`src/rtl/monitor_bus_master.sv`:
```
// monitor_bus_master: initiator side of the monitor <-> option-slot byte bus.
// Runs one cmd/reg/data register transaction per request. POLL repeats reads until the
// sampled byte matches req_wdata or POLL_MAX reads have been made.
// Ports:
//   clk_20mhz, reset_x             clock, asynchronous active-low reset
//   req_valid/req_ready            request handshake (ready only in IDLE)
//   req_op/req_cmd/req_reg/req_wdata  request payload (op 0=WRITE 1=READ 2=POLL 3=READ)
//   rsp_valid/rsp_rdata/rsp_count/rsp_timeout  one-cycle response pulse, fields held until the next
//   clk_rw/ax_d/r_wx/slot_x_int_x  bus strobes
//   data_out/data_oe_x/data_in     shared data bus (master drive, active-low enable, card data)
//   int_x/irq_pending              card interrupt (active low) and its synchronised pending flag
module monitor_bus_master #(
    parameter int unsigned PHASE_CYC = 10,
    parameter int unsigned GAP_CYC   = 20,
    parameter int unsigned POLL_MAX  = 64
) (
    input  logic       clk_20mhz,
    input  logic       reset_x,
    input  logic       req_valid,
    output logic       req_ready,
    input  logic [1:0] req_op,
    input  logic [7:0] req_cmd,
    input  logic [7:0] req_reg,
    input  logic [7:0] req_wdata,
    output logic       rsp_valid,
    output logic [7:0] rsp_rdata,
    output logic [7:0] rsp_count,
    output logic       rsp_timeout,
    output logic       clk_rw,
    output logic       ax_d,
    output logic       r_wx,
    output logic       slot_x_int_x,
    output logic [7:0] data_out,
    output logic       data_oe_x,
    input  logic [7:0] data_in,
    input  logic       int_x,
    output logic       irq_pending
);

    localparam int unsigned BW = 8;
    localparam logic [1:0]    OP_WRITE = 2'd0;
    localparam logic [1:0]    OP_POLL  = 2'd2;
    localparam logic [BW-1:0] CMD_INIT = 8'h10;
    localparam logic [BW-1:0] BUS_IDLE = 8'hFF;

    typedef enum logic [3:0] {
        S_IDLE, S_CMD_LO, S_CMD_HI, S_REG_LO, S_REG_HI,
        S_DAT_LO, S_DAT_HI, S_GAP, S_DONE
    } state_t;

    state_t        state, state_nxt;
    logic [BW-1:0] phase_q;
    logic [1:0]    op_q;
    logic [BW-1:0] cmd_q, reg_q, wdata_q, samp_q, cnt_q;
    logic [1:0]    sync_q;

    logic          accept_c, phase_last_c, sample_c, finish_c, is_write_c, slot_sel_c;
    logic [1:0]    op_n;
    logic [BW-1:0] cmd_n, reg_n, wdata_n, samp_c, cnt_c;
    logic          clk_rw_c, ax_d_c, r_wx_c, slot_c, oe_c;
    logic [BW-1:0] dout_c;

    // Request fields as seen by the cycle after this edge (fresh on the accepting edge)
    always_comb begin
        accept_c     = (state == S_IDLE) && req_valid;
        op_n         = accept_c ? req_op    : op_q;
        cmd_n        = accept_c ? req_cmd   : cmd_q;
        reg_n        = accept_c ? req_reg   : reg_q;
        wdata_n      = accept_c ? req_wdata : wdata_q;
        is_write_c   = (op_n == OP_WRITE);
        slot_sel_c   = (cmd_n == CMD_INIT);
        phase_last_c = (phase_q == '0);
    end

    // Data sample on the last DAT_HI cycle; the poll decision uses the freshest sample/count
    always_comb begin
        sample_c = (state == S_DAT_HI) && phase_last_c;
        samp_c   = samp_q;
        cnt_c    = cnt_q;
        if (sample_c) begin
            samp_c = (op_q == OP_WRITE) ? BUS_IDLE : data_in;
            cnt_c  = cnt_q + BW'(1);
        end
        finish_c = (op_q != OP_POLL) || (samp_c == wdata_q) || (cnt_c == BW'(POLL_MAX));
    end

    // Next-state sequencing
    always_comb begin
        state_nxt = state;
        case (state)
            S_IDLE:   if (req_valid)    state_nxt = S_CMD_LO;
            S_CMD_LO: if (phase_last_c) state_nxt = S_CMD_HI;
            S_CMD_HI: if (phase_last_c) state_nxt = S_REG_LO;
            S_REG_LO: if (phase_last_c) state_nxt = S_REG_HI;
            S_REG_HI: if (phase_last_c) state_nxt = S_DAT_LO;
            S_DAT_LO: if (phase_last_c) state_nxt = S_DAT_HI;
            S_DAT_HI: if (phase_last_c) begin
                if (GAP_CYC == 0) state_nxt = finish_c ? S_DONE : S_CMD_LO;
                else              state_nxt = S_GAP;
            end
            S_GAP:    if (phase_last_c) state_nxt = finish_c ? S_DONE : S_CMD_LO;
            S_DONE:   state_nxt = S_IDLE;
            default:  state_nxt = S_IDLE;
        endcase
    end

    // Bus levels for the state being entered; registered below so they move only at phase boundaries
    always_comb begin
        clk_rw_c = 1'b1;
        ax_d_c   = 1'b1;
        r_wx_c   = 1'b1;
        slot_c   = 1'b1;
        oe_c     = 1'b1;
        dout_c   = BUS_IDLE;
        case (state_nxt)
            S_CMD_LO, S_CMD_HI: begin
                clk_rw_c = (state_nxt == S_CMD_HI);
                ax_d_c   = 1'b0;
                r_wx_c   = 1'b0;
                oe_c     = 1'b0;
                dout_c   = cmd_n;
                slot_c   = !slot_sel_c;
            end
            S_REG_LO, S_REG_HI: begin
                clk_rw_c = (state_nxt == S_REG_HI);
                ax_d_c   = 1'b0;
                r_wx_c   = 1'b0;
                oe_c     = 1'b0;
                dout_c   = reg_n;
                slot_c   = !slot_sel_c;
            end
            S_DAT_LO, S_DAT_HI: begin
                clk_rw_c = (state_nxt == S_DAT_HI);
                slot_c   = !slot_sel_c;
                if (is_write_c) begin
                    r_wx_c = 1'b0;
                    oe_c   = 1'b0;
                    dout_c = wdata_n;
                end
            end
            default: ;
        endcase
    end

    // State, phase timer, request capture, poll bookkeeping and registered outputs
    always_ff @(posedge clk_20mhz or negedge reset_x) begin
        if (!reset_x) begin
            state        <= S_IDLE;
            phase_q      <= '0;
            op_q         <= OP_WRITE;
            cmd_q        <= '0;
            reg_q        <= '0;
            wdata_q      <= '0;
            samp_q       <= BUS_IDLE;
            cnt_q        <= '0;
            req_ready    <= 1'b1;
            rsp_valid    <= 1'b0;
            rsp_rdata    <= BUS_IDLE;
            rsp_count    <= '0;
            rsp_timeout  <= 1'b0;
            clk_rw       <= 1'b1;
            ax_d         <= 1'b1;
            r_wx         <= 1'b1;
            slot_x_int_x <= 1'b1;
            data_out     <= BUS_IDLE;
            data_oe_x    <= 1'b1;
        end else begin
            state <= state_nxt;
            if (state_nxt != state)
                phase_q <= (state_nxt == S_GAP) ? BW'(GAP_CYC - 1) : BW'(PHASE_CYC - 1);
            else if (!phase_last_c)
                phase_q <= phase_q - BW'(1);

            if (accept_c) begin
                op_q    <= req_op;
                cmd_q   <= req_cmd;
                reg_q   <= req_reg;
                wdata_q <= req_wdata;
                samp_q  <= BUS_IDLE;
                cnt_q   <= '0;
            end else if (sample_c) begin
                samp_q <= samp_c;
                cnt_q  <= cnt_c;
            end

            req_ready <= (state_nxt == S_IDLE);
            rsp_valid <= (state_nxt == S_DONE);
            if (state_nxt == S_DONE) begin
                rsp_rdata   <= samp_c;
                rsp_count   <= (op_q == OP_POLL) ? cnt_c : BW'(1);
                rsp_timeout <= (op_q == OP_POLL) && (cnt_c == BW'(POLL_MAX)) && (samp_c != wdata_q);
            end

            clk_rw       <= clk_rw_c;
            ax_d         <= ax_d_c;
            r_wx         <= r_wx_c;
            slot_x_int_x <= slot_c;
            data_out     <= dout_c;
            data_oe_x    <= oe_c;
        end
    end

    // Interrupt synchroniser; pending is high while the card holds int_x low
    always_ff @(posedge clk_20mhz or negedge reset_x) begin
        if (!reset_x) sync_q <= 2'b00;
        else          sync_q <= {sync_q[0], !int_x};
    end

    assign irq_pending = sync_q[1];

endmodule

```
`config.mk`:
```
export PLATFORM = ihp-sg13g2
export DESIGN_NAME = monitor_bus_master
export DESIGN_NICKNAME = d
export VERILOG_FILES = /design/src/rtl/monitor_bus_master.sv
export SDC_FILE = /design/constraint.sdc
export NUM_CORES = 1
export LEC_CHECK = 0
export BUFFER_PORTS_ARGS = -buffer_cell sg13g2_buf_2
export CORE_MARGIN = 20
export CORE_UTILIZATION = 26
export CTS_CLUSTER_DIAMETER = 120
export DETAILED_ROUTE_END_ITERATION = 16
export GPL_ROUTABILITY_DRIVEN = 0
export RECOVER_POWER = 50
export REMOVE_ABC_BUFFERS = 1
export SYNTH_ARGS = -nofsm -noshare
export SYNTH_HDL_FRONTEND = slang
export SYNTH_SLANG_ARGS = --single-unit
```
`constraint.sdc`:
```
create_clock -name clk_20mhz -period 2.54 [get_ports clk_20mhz]
set_clock_uncertainty 0.15 [all_clocks]
set_input_delay 0.762 -clock clk_20mhz [delete_from_list [all_inputs] [get_ports clk_20mhz]]
set_output_delay 0.762 -clock clk_20mhz [all_outputs]
set_load 0.02 [all_outputs]
```
==> metrics.md, run 1 <==
| Metric | Value |
|---|---|
| Status | complete, but fails checks |
| Failing checks | max-fanout violations |
| Routed Metal4 length | 324 um |
| Min-delay src | sync_q[0]$_DFF_PN0_ |
| Hold bufs inserted after CTS | 0 |
| Arr. time, crit path | 2320 ps |
| Multi-input gate area | 0.003433 mm2 |
| Antenna violations before repair | 0 |
| Vias per inst | 6.096 |
| Yosys reg bits | 86 |
| CTS tree | done |
| FF-to-FF End | rsp_count[7]$_DFFE_PN0P_ |
| Layout cell share with drive strength beyond 1 | 0.1537 |
| Min setup slack post-route | 238.7 ps |
| Final hold vios | 0 |
| Sequential share of the synthesized area | 0.5156 |
| CTS resizes | 0 |
| RSZ-0062 raised after global routing | no |
| DP HPWL | 13.63 mm |
| Deepest clock path buffer count | 2 |
| Port Buffer Count | 70 |
| DIE WIDTH | 217.3 um |
| Slew @ Worst Pin | 439.0 ps |
| Max-fanout violation count | 1 |
| Slowest stage cell, crit path | or4_1 |
| Fillcell total | 2051 |
| Crit path buffers/inverters | 4 |
| Mapped Cells | 477 |
| Layout Cells excl Fill | 592 |
| Top FF cell, synth | dfrbpq_1 |
| Clk Latency, worst-skew pair | 300 ps |
| Critical Path Fanout Max | 8 |
| Startpoint type of the worst setup path | flip-flop |
| H-tree levels | 4 |
| Dpl cells | 565 |
| Post-Route WL | 16.83 mm |
| Via Count | 3609 |
| Pleak | 1.368 uW |
| Most frequent cells in the layout | 86 x dfrbpq_1, 70 x buf_2, 50 x inv_1 |
| Xor-xnor portion of the synthesized cell area | 0.03197 |
| Setup CP Type | flip-flop to flip-flop |
| Complex-gate fraction of the synthesized area | 0.1123 |
| Clk slew on worst S/H paths | 30 ps |
| Root Driver | buf_8 |
| Initial DRT Pass Iterations | 4 |
| Synth-to-Final Area Change | 18.54% |
| Largest family of logic cells by synthesized area | simple AND/OR/NAND/NOR gates |
| Period utilization | 0.9060 |
| Hold Path End | sync_q[1]$_DFF_PN0_ |
| R2R Path Start | phase_q[5]$_DFFE_PN0P_ |
| CTS buffer count | 17 |
| Main area contributors after synthesis | dfrbpq_1 52%, mux2_1 8.0%, o21ai_1 3.8% |
| Register-to-Register Setup Slack | 240 ps |
| Num Clock Sinks | 86 |
| # rows | 46 |
| Avg Cell Area, Syn | 17.13 um2 |
| Commonest non-fill, non-tap cell in the layout | dfrbpq_1 |
| Maximum vdd drop | 0.01435 V |
| Max-cap violations | 0 |
| Overflow after GRT | 0 |
| Largest stage delay on the critical path | 260 ps |
| PD cells | 584.1 mW/mm2 |
| Metal3 wire len | 7.834 mm |
| Fin Hold WS | 42.14 ps |
| Metal2 WL | 8.672 mm |
| CP delay by family, top | simple AND/OR/NAND/NOR gates |
| Count of endpoints failing setup in the final report | 0 |
| Die Y | 217.3 um |
| Share of the synthesized area in the top cell type | 0.5156 |
| Worst r2r path cells | 11 |
| Synth area leader | dfrbpq_1 |
| Synthesized area | 0.008172 mm2 |
| Mux cell area share after synthesis | 0.07993 |
| Wirelength per Cell | 28.43 um |
| Register area | 0.004213 mm2 |
| N_diodes | 0 |
| Simple-gate share of the synthesized area | 0.1958 |
| Nets@finish | 622 |
| Number of global-route vias before repair | 3792 |
| Worst setup EP type | flip-flop |
| Core area | 0.03080 mm2 |
| Power consumption | 5659 uW |
| Largest net degree at the start of global routing | 17 |
| Final instance area | 0.009687 mm2 |
| DRT iter0 DRCs | 191 |
| Pre-CTS WS | 117.9 ps |
| Netlist cell types | 30 |
| Max-slew violations | 0 |
| Num tapcells | 0 |
| YS warnings | 1 |
| Gr usage total | 0.04893 |
| Min Tclk post-route | 2301 ps |
| Starting density of the core | 0.2653 |
| Hold Path Class | flip-flop to flip-flop |
| Postcts setup bufs | 0 |
| Die ar. | 0.04721 mm2 |
| Min-Delay Path Depth | 0 |
| Cell Area, Placed | 0.008889 mm2 |
| CP Cell Sequence | nor4_2, nand4_1, buf_1, buf_2, mux2_1, xnor2_1, or4_1, o21ai_1, buf_2, buf_4, mux2_1 |
| First-pass GRT wire length | 25.88 mm |
| Worst Path Required | 2560 ps |
| Ports | 71 |
| Achievable clock frequency | 0.4345 GHz |
| Antenna Violating Nets Remaining | 0 |
| DR DRC count | 0 |
| Slew margin rel. | 0.8249 |
-- per-stage QoR --
stage	setup TNS, ps	utilization
global placement	0	0.2886
detailed placement	0	0.2886
finish	0	0.3145
floorplan	-14770	-
global route	0	0.3145
CTS	0	0.3147
-- cell type report --
class / count / share of cell area
Sequential cell: 86 / 0.4349
Multi-Input combinational cell: 318 / 0.3544
Timing Repair Buffer: 121 / 0.1053
Clock buffer: 17 / 0.07736
Inverter: 40 / 0.02248
Clock inverter: 10 / 0.005619
-- power by group --
part           switching (uW)  internal, uW  total [uW]
registers                 205          2540        2740
logic                     869           664        1530
clock network             428           953        1380
total                    1500          4150        5660
-- synthesized netlist by cell type, types with 3 or more instances --
master and count:
and3_1 5, nand2_1 25, buf_1 23, nor2_1 28, nand3b_1 3, nand3_1 14, nor3_1 24, inv_1 40
buf_4 4, or3_1 3, xor2_1 12, a21oi_1 25, nand4_1 4, xnor2_1 6, a22oi_1 11, nand2b_1 10
or2_1 14, buf_2 4, mux2_1 36, and2_1 19, a21o_1 7, o21ai_1 34, dfrbpq_1 86, nor2b_1 10
nor4_1 11, a221oi_1 12
-- metal layers --
metal | vias to the layer above | share of wire | GRT usage
Metal1 | 1926 | - | -
Metal2 | 1630 | 0.52 | 0.1165
Metal3 | 53 | 0.47 | 0.08220
Metal4 | 0 | 0.019 | 0.0007422
Metal5 | - | 0 | 0
-- worst max-delay path by stage --
stage	start	to	slack [ps]	cells past startpoint
after CTS	phase_q[5]$_DFFE_PN0P_	rsp_count[7]$_DFFE_PN0P_	180	11
after floorplan	phase_q[5]$_DFFE_PN0P_	rsp_count[0]$_DFFE_PN0P_	-640	7
after global routing	phase_q[5]$_DFFE_PN0P_	rsp_count[1]$_DFFE_PN0P_	10	11
after detailed placement	data_in[7]	rsp_rdata[6]$_DFFE_PN1P_	120	10
final	phase_q[5]$_DFFE_PN0P_	rsp_count[7]$_DFFE_PN0P_	240	11
after global placement	data_in[7]	rsp_rdata[6]$_DFFE_PN1P_	120	10
-- sequential cells by signal (all words and copies together), names as in the netlist, 2 cells and up --
name / count
sync_q: 2
cnt_q: 8
reg_q: 8
op_q: 2
cmd_q: 8
rsp_rdata: 8
phase_q: 8
data_out: 8
state: 3
wdata_q: 8
rsp_count: 8
samp_q: 8
-- cell families (layout without fill, tap and decap cells) --
kind of cell	count (synthesis)	in the layout
DFF	86	86
xor gates and xnor gates	18	18
buffers and inverters	73	188
AOI/OAI and AO/OA	89	89
and+or+nand+nor	175	175
muxes	36	36
Power figures use the tool's default switching activity.
==> inputs of run 2 (changes only) <==
CORE_ASPECT_RATIO = 0.9   (was unset)
clock period = 2.2 ns   (was 2.54 ns; I/O delays follow)
==> run 2 against run 1 <==
Effect of this change:
- the flow still finishes with violations (max-fanout violations)
- critical path depth is 1 higher
- worst hold slack hardly changed
- utilization is 1.4 points higher
- first-iteration DRC count is 22% lower
- setup slack worse by 110 ps
- clock power is 16% higher
- largest cell class unchanged
- highest routed layer unchanged
==> metrics.md, run 2 (same netlist as run 1, synthesis figures left out) <==
| Metric | Value |
|---|---|
| Slew margin rel. | 0.9036 |
| Clk Latency, worst-skew pair | 300 ps |
| Fin Hold WS | 41.96 ps |
| DRT iter0 DRCs | 149 |
| Critical Path Fanout Max | 7 |
| Antenna Violating Nets Remaining | 0 |
| Max-cap violations | 0 |
| Vias per inst | 5.972 |
| Arr. time, crit path | 2090 ps |
| Hold Path Class | flip-flop to flip-flop |
| Pre-CTS WS | -94.10 ps |
| Starting density of the core | 0.2700 |
| Synth-to-Final Area Change | 21.65% |
| Antenna violations before repair | 0 |
| Num Clock Sinks | 86 |
| Largest net degree at the start of global routing | 17 |
| CP Cell Sequence | nor4_2, nand4_1, buf_2, buf_2, mux2_1, xnor2_1, or4_1, buf_4, a221oi_1, buf_2, buf_8, a221oi_1 |
| Min Tclk post-route | 2072 ps |
| Die Y | 208.2 um |
| Initial DRT Pass Iterations | 4 |
| Worst Path Required | 2220 ps |
| Worst setup EP type | flip-flop |
| Worst r2r path cells | 12 |
| Maximum vdd drop | 0.008249 V |
| CTS buffer count | 17 |
| # rows | 43 |
| Num tapcells | 0 |
| CTS tree | done |
| Pleak | 1.322 uW |
| Nets@finish | 646 |
| Wirelength per Cell | 27.19 um |
| Number of global-route vias before repair | 3910 |
| DIE WIDTH | 226.9 um |
| Setup TNS | 0 ps |
| Layout cell share with drive strength beyond 1 | 0.1640 |
| Port Buffer Count | 70 |
| DP HPWL | 13.59 mm |
| Final hold vios | 0 |
| Achievable clock frequency | 0.4827 GHz |
| Min setup slack post-route | 128.4 ps |
| Register-to-Register Setup Slack | 130 ps |
| Most frequent cells in the layout | 86 x dfrbpq_1, 75 x buf_2, 65 x buf_1 |
| Final core occ | 0.3284 |
| Fillcell total | 1996 |
| Status | complete, but fails checks |
| Crit path top cell by count | buf_2 |
| Hold bufs inserted after CTS | 0 |
| Startpoint type of the worst setup path | flip-flop |
| Core area | 0.03027 mm2 |
| Clk slew on worst S/H paths | 30 ps |
| First-pass GRT wire length | 25.44 mm |
| Ports | 71 |
| Deepest clock path buffer count | 2 |
| Failing checks | max-fanout violations |
| H-tree levels | 4 |
| Via Count | 3679 |
| Count of endpoints failing setup in the final report | 0 |
| Die ar. | 0.04723 mm2 |
| Post-Route WL | 16.75 mm |
| Setup CP Type | flip-flop to flip-flop |
| Slowest stage cell, crit path | or4_1 |
| PD cells | 667.3 mW/mm2 |
| Power consumption | 6633 uW |
| Gr usage total | 0.04816 |
| Overflow after GRT | 0 |
| Slew @ Worst Pin | 241.6 ps |
| DR DRC count | 0 |
| Max-slew violations | 0 |
| Period utilization | 0.9416 |
| RSZ-0062 raised after global routing | no |
| Min-Delay Path Depth | 0 |
| N_diodes | 0 |
| Root Driver | buf_8 |
| Largest stage delay on the critical path | 240 ps |
| Max-fanout violation count | 1 |
| Commonest non-fill, non-tap cell in the layout | dfrbpq_1 |
run 2: cell count changes in the layout (fill, tap and decap cells not counted):
| cell | change |
|---|---|
| buf_8 | +3 |
| buf_2 | +5 |
| buf_1 | +16 |
| nor4_2 | +2 |
| nor4_1 | -2 |
run 2: per-stage QoR:
stage               area [um2]  cells
floorplan                 7864    444
global placement          9126    588
detailed placement        9126    588
CTS                       9930    615
global route              9941    616
finish                    9941    616
run 2: layer usage:
layer   vias to the layer above  GRT usage  part of all wire  wire length, um
Metal1                     1983          -                 -                -
Metal2                     1638     0.1138              0.51             8529
Metal3                       58    0.08073              0.46             7756
Metal4                        0   0.002183             0.028              465
Metal5                        -          0                 0                0
run 2: report_power, final:
group          switching [uW]  internal (uW)
registers                 230           2930
logic                    1040            833
clock network             499           1100
total                    1770           4860
run 2: critical path, delay by kind of cell, from the launching register on:
kind	cells	cell delay, ps
AND/OR/NAND/NOR	3	570
buffers and inverters	5	540
flip-flops	1	210
XOR/XNOR	1	100
AO/OA/AOI/OAI	2	210
multiplexers	1	160
run 2: path summary, 6_finish.rpt:
kind / start / endpoint
min in group asynchronous: reset_x / rsp_count[3]$_DFFE_PN0P_
worst max register to register: phase_q[1]$_DFFE_PN0P_ / data_out[0]$_DFF_PN1_
worst max-delay path: phase_q[1]$_DFFE_PN0P_ / data_out[0]$_DFF_PN1_
worst min register to register: sync_q[0]$_DFF_PN0_ / sync_q[1]$_DFF_PN0_
worst min-delay path: sync_q[0]$_DFF_PN0_ / sync_q[1]$_DFF_PN0_
max in group asynchronous: reset_x / cmd_q[2]$_DFF_PN0_
run 2: area by class of cell:
cell class                      count  area (um2)  area share
Clock buffer                       17       749.3     0.07538
Inverter                           40       217.7     0.02190
Clock inverter                     10       54.43    0.005475
Sequential cell                    86        4213      0.4238
Multi-Input combinational cell    318        3455      0.3475
Timing Repair Buffer              145        1252      0.1259
run 2: repair_timing:
action | 4_1_cts | 5_1_grt
setup endpoints to repair | 0 | 28
setup buffers | 0 | 1
resized for setup | 0 | 3
==> inputs of run 3 (changes only) <==
HOLD_SLACK_MARGIN = 0.15   (was unset)
==> run 3 against run 2 <==
Effect of this change:
- first-iteration DRC count down 6.0%
- the run still ends with max-fanout violations unresolved
- worst hold slack better by 120 ps
- cell area up 0.33%
- critical path type unchanged
- flip-flop and latch count unchanged
- via count up 0.35%
- utilization up 0.11 points
- power about the same
- critical endpoint unchanged
- clock power about the same
- combinational power about the same
- highest routed layer unchanged
- sequential share of layout area down 0.14 points
- die area unchanged
==> metrics.md, run 3 (same netlist as run 1, synthesis figures left out) <==
| Metric | Value |
|---|---|
| Fillcell total | 1996 |
| Maximum vdd drop | 0.008428 V |
| Worst setup EP type | flip-flop |
| First-pass GRT wire length | 25.51 mm |
| Highest metal layer with signal wires | Metal4 |
| Final hold vios | 0 |
| Critical Path Fanout Max | 7 |
| Register-to-Register Setup Slack | 120 ps |
| DRT iter0 DRCs | 140 |
| Max-cap violations | 0 |
| Overflow after GRT | 0 |
| Slowest stage cell, crit path | or4_1 |
| Hold Path Class | flip-flop to flip-flop |
| Antenna Violating Nets Remaining | 0 |
| DP HPWL | 13.59 mm |
| Cell Area, Placed | 0.009126 mm2 |
| Pleak | 1.321 uW |
| Min Tclk post-route | 2078 ps |
| Number of global-route vias before repair | 3926 |
| Metal2 WL | 8.648 mm |
| Pre-CTS WS | -94.10 ps |
| Max-slew violations | 0 |
| Period utilization | 0.9446 |
| Startpoint type of the worst setup path | flip-flop |
| Failing checks | max-fanout violations |
| CP Cell Sequence | nor4_2, nand4_1, buf_2, buf_2, mux2_1, xnor2_1, or4_1, buf_4, a221oi_1, buf_2, buf_8, a221oi_1 |
| Ports | 71 |
| CTS tree | done |
| Post-Route WL | 16.78 mm |
| Vias per inst | 5.974 |
| RSZ-0062 raised after global routing | no |
| Max-fanout violation count | 1 |
| Count of endpoints failing setup in the final report | 0 |
| Largest net degree at the start of global routing | 17 |
| Worst Path Required | 2210 ps |
| PD cells | 665.7 mW/mm2 |
| Routed Metal4 length | 350 um |
| Antenna violations before repair | 0 |
| Deepest clock path buffer count | 2 |
| Initial DRT Pass Iterations | 4 |
| H-tree levels | 4 |
| Core area | 0.03027 mm2 |
| Die Y | 208.2 um |
| Largest stage delay on the critical path | 240 ps |
| Layout cell share with drive strength beyond 1 | 0.1634 |
| Gr usage total | 0.04827 |
| Num tapcells | 0 |
| Num Clock Sinks | 86 |
| Worst setup startpoint | phase_q[1]$_DFFE_PN0P_ |
| Starting density of the core | 0.2700 |
| FF-to-FF End | data_out[0]$_DFF_PN1_ |
| Clk slew on worst S/H paths | 30 ps |
| Synth-to-Final Area Change | 22.05% |
| Power consumption | 6640 uW |
| Clk Latency, worst-skew pair | 300 ps |
| Wirelength per Cell | 27.15 um |
| Metal3 wire len | 7.779 mm |
| # rows | 43 |
| Final instance area | 0.009974 mm2 |
| Setup TNS | 0 ps |
| CTS buffer count | 17 |
| Worst r2r path cells | 12 |
| N_diodes | 0 |
| Setup CP Type | flip-flop to flip-flop |
| DIE WIDTH | 226.9 um |
| Crit path top cell by count | buf_2 |
| Final core occ | 0.3295 |
| Die ar. | 0.04723 mm2 |
| Nets@finish | 648 |
| Achievable clock frequency | 0.4812 GHz |
| Status | complete, but fails checks |
| Port Buffer Count | 70 |
| DR DRC count | 0 |
| Via Count | 3692 |
| Min setup slack post-route | 121.9 ps |
| Most frequent cells in the layout | 86 x dfrbpq_1, 75 x buf_2, 65 x buf_1 |
| Root Driver | buf_8 |
| Slew margin rel. | 0.9038 |
| R2R Path Start | phase_q[1]$_DFFE_PN0P_ |
| Slew @ Worst Pin | 241.1 ps |
| Arr. time, crit path | 2090 ps |
| Crit path capture | data_out[0]$_DFF_PN1_ |
| Commonest non-fill, non-tap cell in the layout | dfrbpq_1 |
## run 3: cell types whose count changed in the layout (fill, tap and decap cells not counted)
cell	delta
dlygate4sd3_1	+2
## run 3: worst max-delay path, delay by kind of cell (launching register included)
family	cells	cell delay, ps
xor gates and xnor gates	1	100
and+or+nand+nor	3	570
DFF	1	210
AOI/OAI and AO/OA	2	210
muxes	1	160
buffers and inverters	5	550
## run 3: what timing repair did
action,CTS,global route
setup buffers,0,1
resized for setup,0,3
hold buffers,2,0
endpoints found under the hold margin,2,0
endpoints found under the setup margin,0,28
## run 3: per-stage QoR
step,hold WS (ps),cells
final,162.5,618
after global routing,182.3,618
after CTS,162.8,617
after detailed placement,34.22,588
after global placement,35.38,588
after floorplan,33.58,444
## run 3: layer usage
layer	GRT usage	vias to the layer above
Metal5	0	-
Metal1	-	1988
Metal4	0.002183	0
Metal3	0.08088	65
Metal2	0.1141	1639
## run 3: layout make-up
type | instances | area [um2] | area share
Timing Repair Buffer | 147 | 1285 | 0.1288
Clock inverter | 10 | 54.43 | 0.005458
Multi-Input combinational cell | 318 | 3455 | 0.3464
Inverter | 40 | 217.7 | 0.02183
Clock buffer | 17 | 749.3 | 0.07513
Sequential cell | 86 | 4213 | 0.4224
## run 3: how the worst min path moves through the flow
stage	startpoint	end	slack [ps]	cells after the start
after floorplan	sync_q[0]$_DFF_PN0_	sync_q[1]$_DFF_PN0_	30	0
after global placement	sync_q[0]$_DFF_PN0_	sync_q[1]$_DFF_PN0_	40	0
after detailed placement	sync_q[0]$_DFF_PN0_	sync_q[1]$_DFF_PN0_	30	0
after CTS	cnt_q[6]$_DFFE_PN0P_	cnt_q[6]$_DFFE_PN0P_	160	1
after global routing	rsp_count[3]$_DFFE_PN0P_	rsp_count[3]$_DFFE_PN0P_	180	1
final	cnt_q[6]$_DFFE_PN0P_	cnt_q[6]$_DFFE_PN0P_	160	1
## run 3: where the power goes
part / switching, uW / internal [uW] / total (uW)
registers: 229 / 2930 / 3160
clock network: 496 / 1100 / 1600
logic: 1040 / 840 / 1880
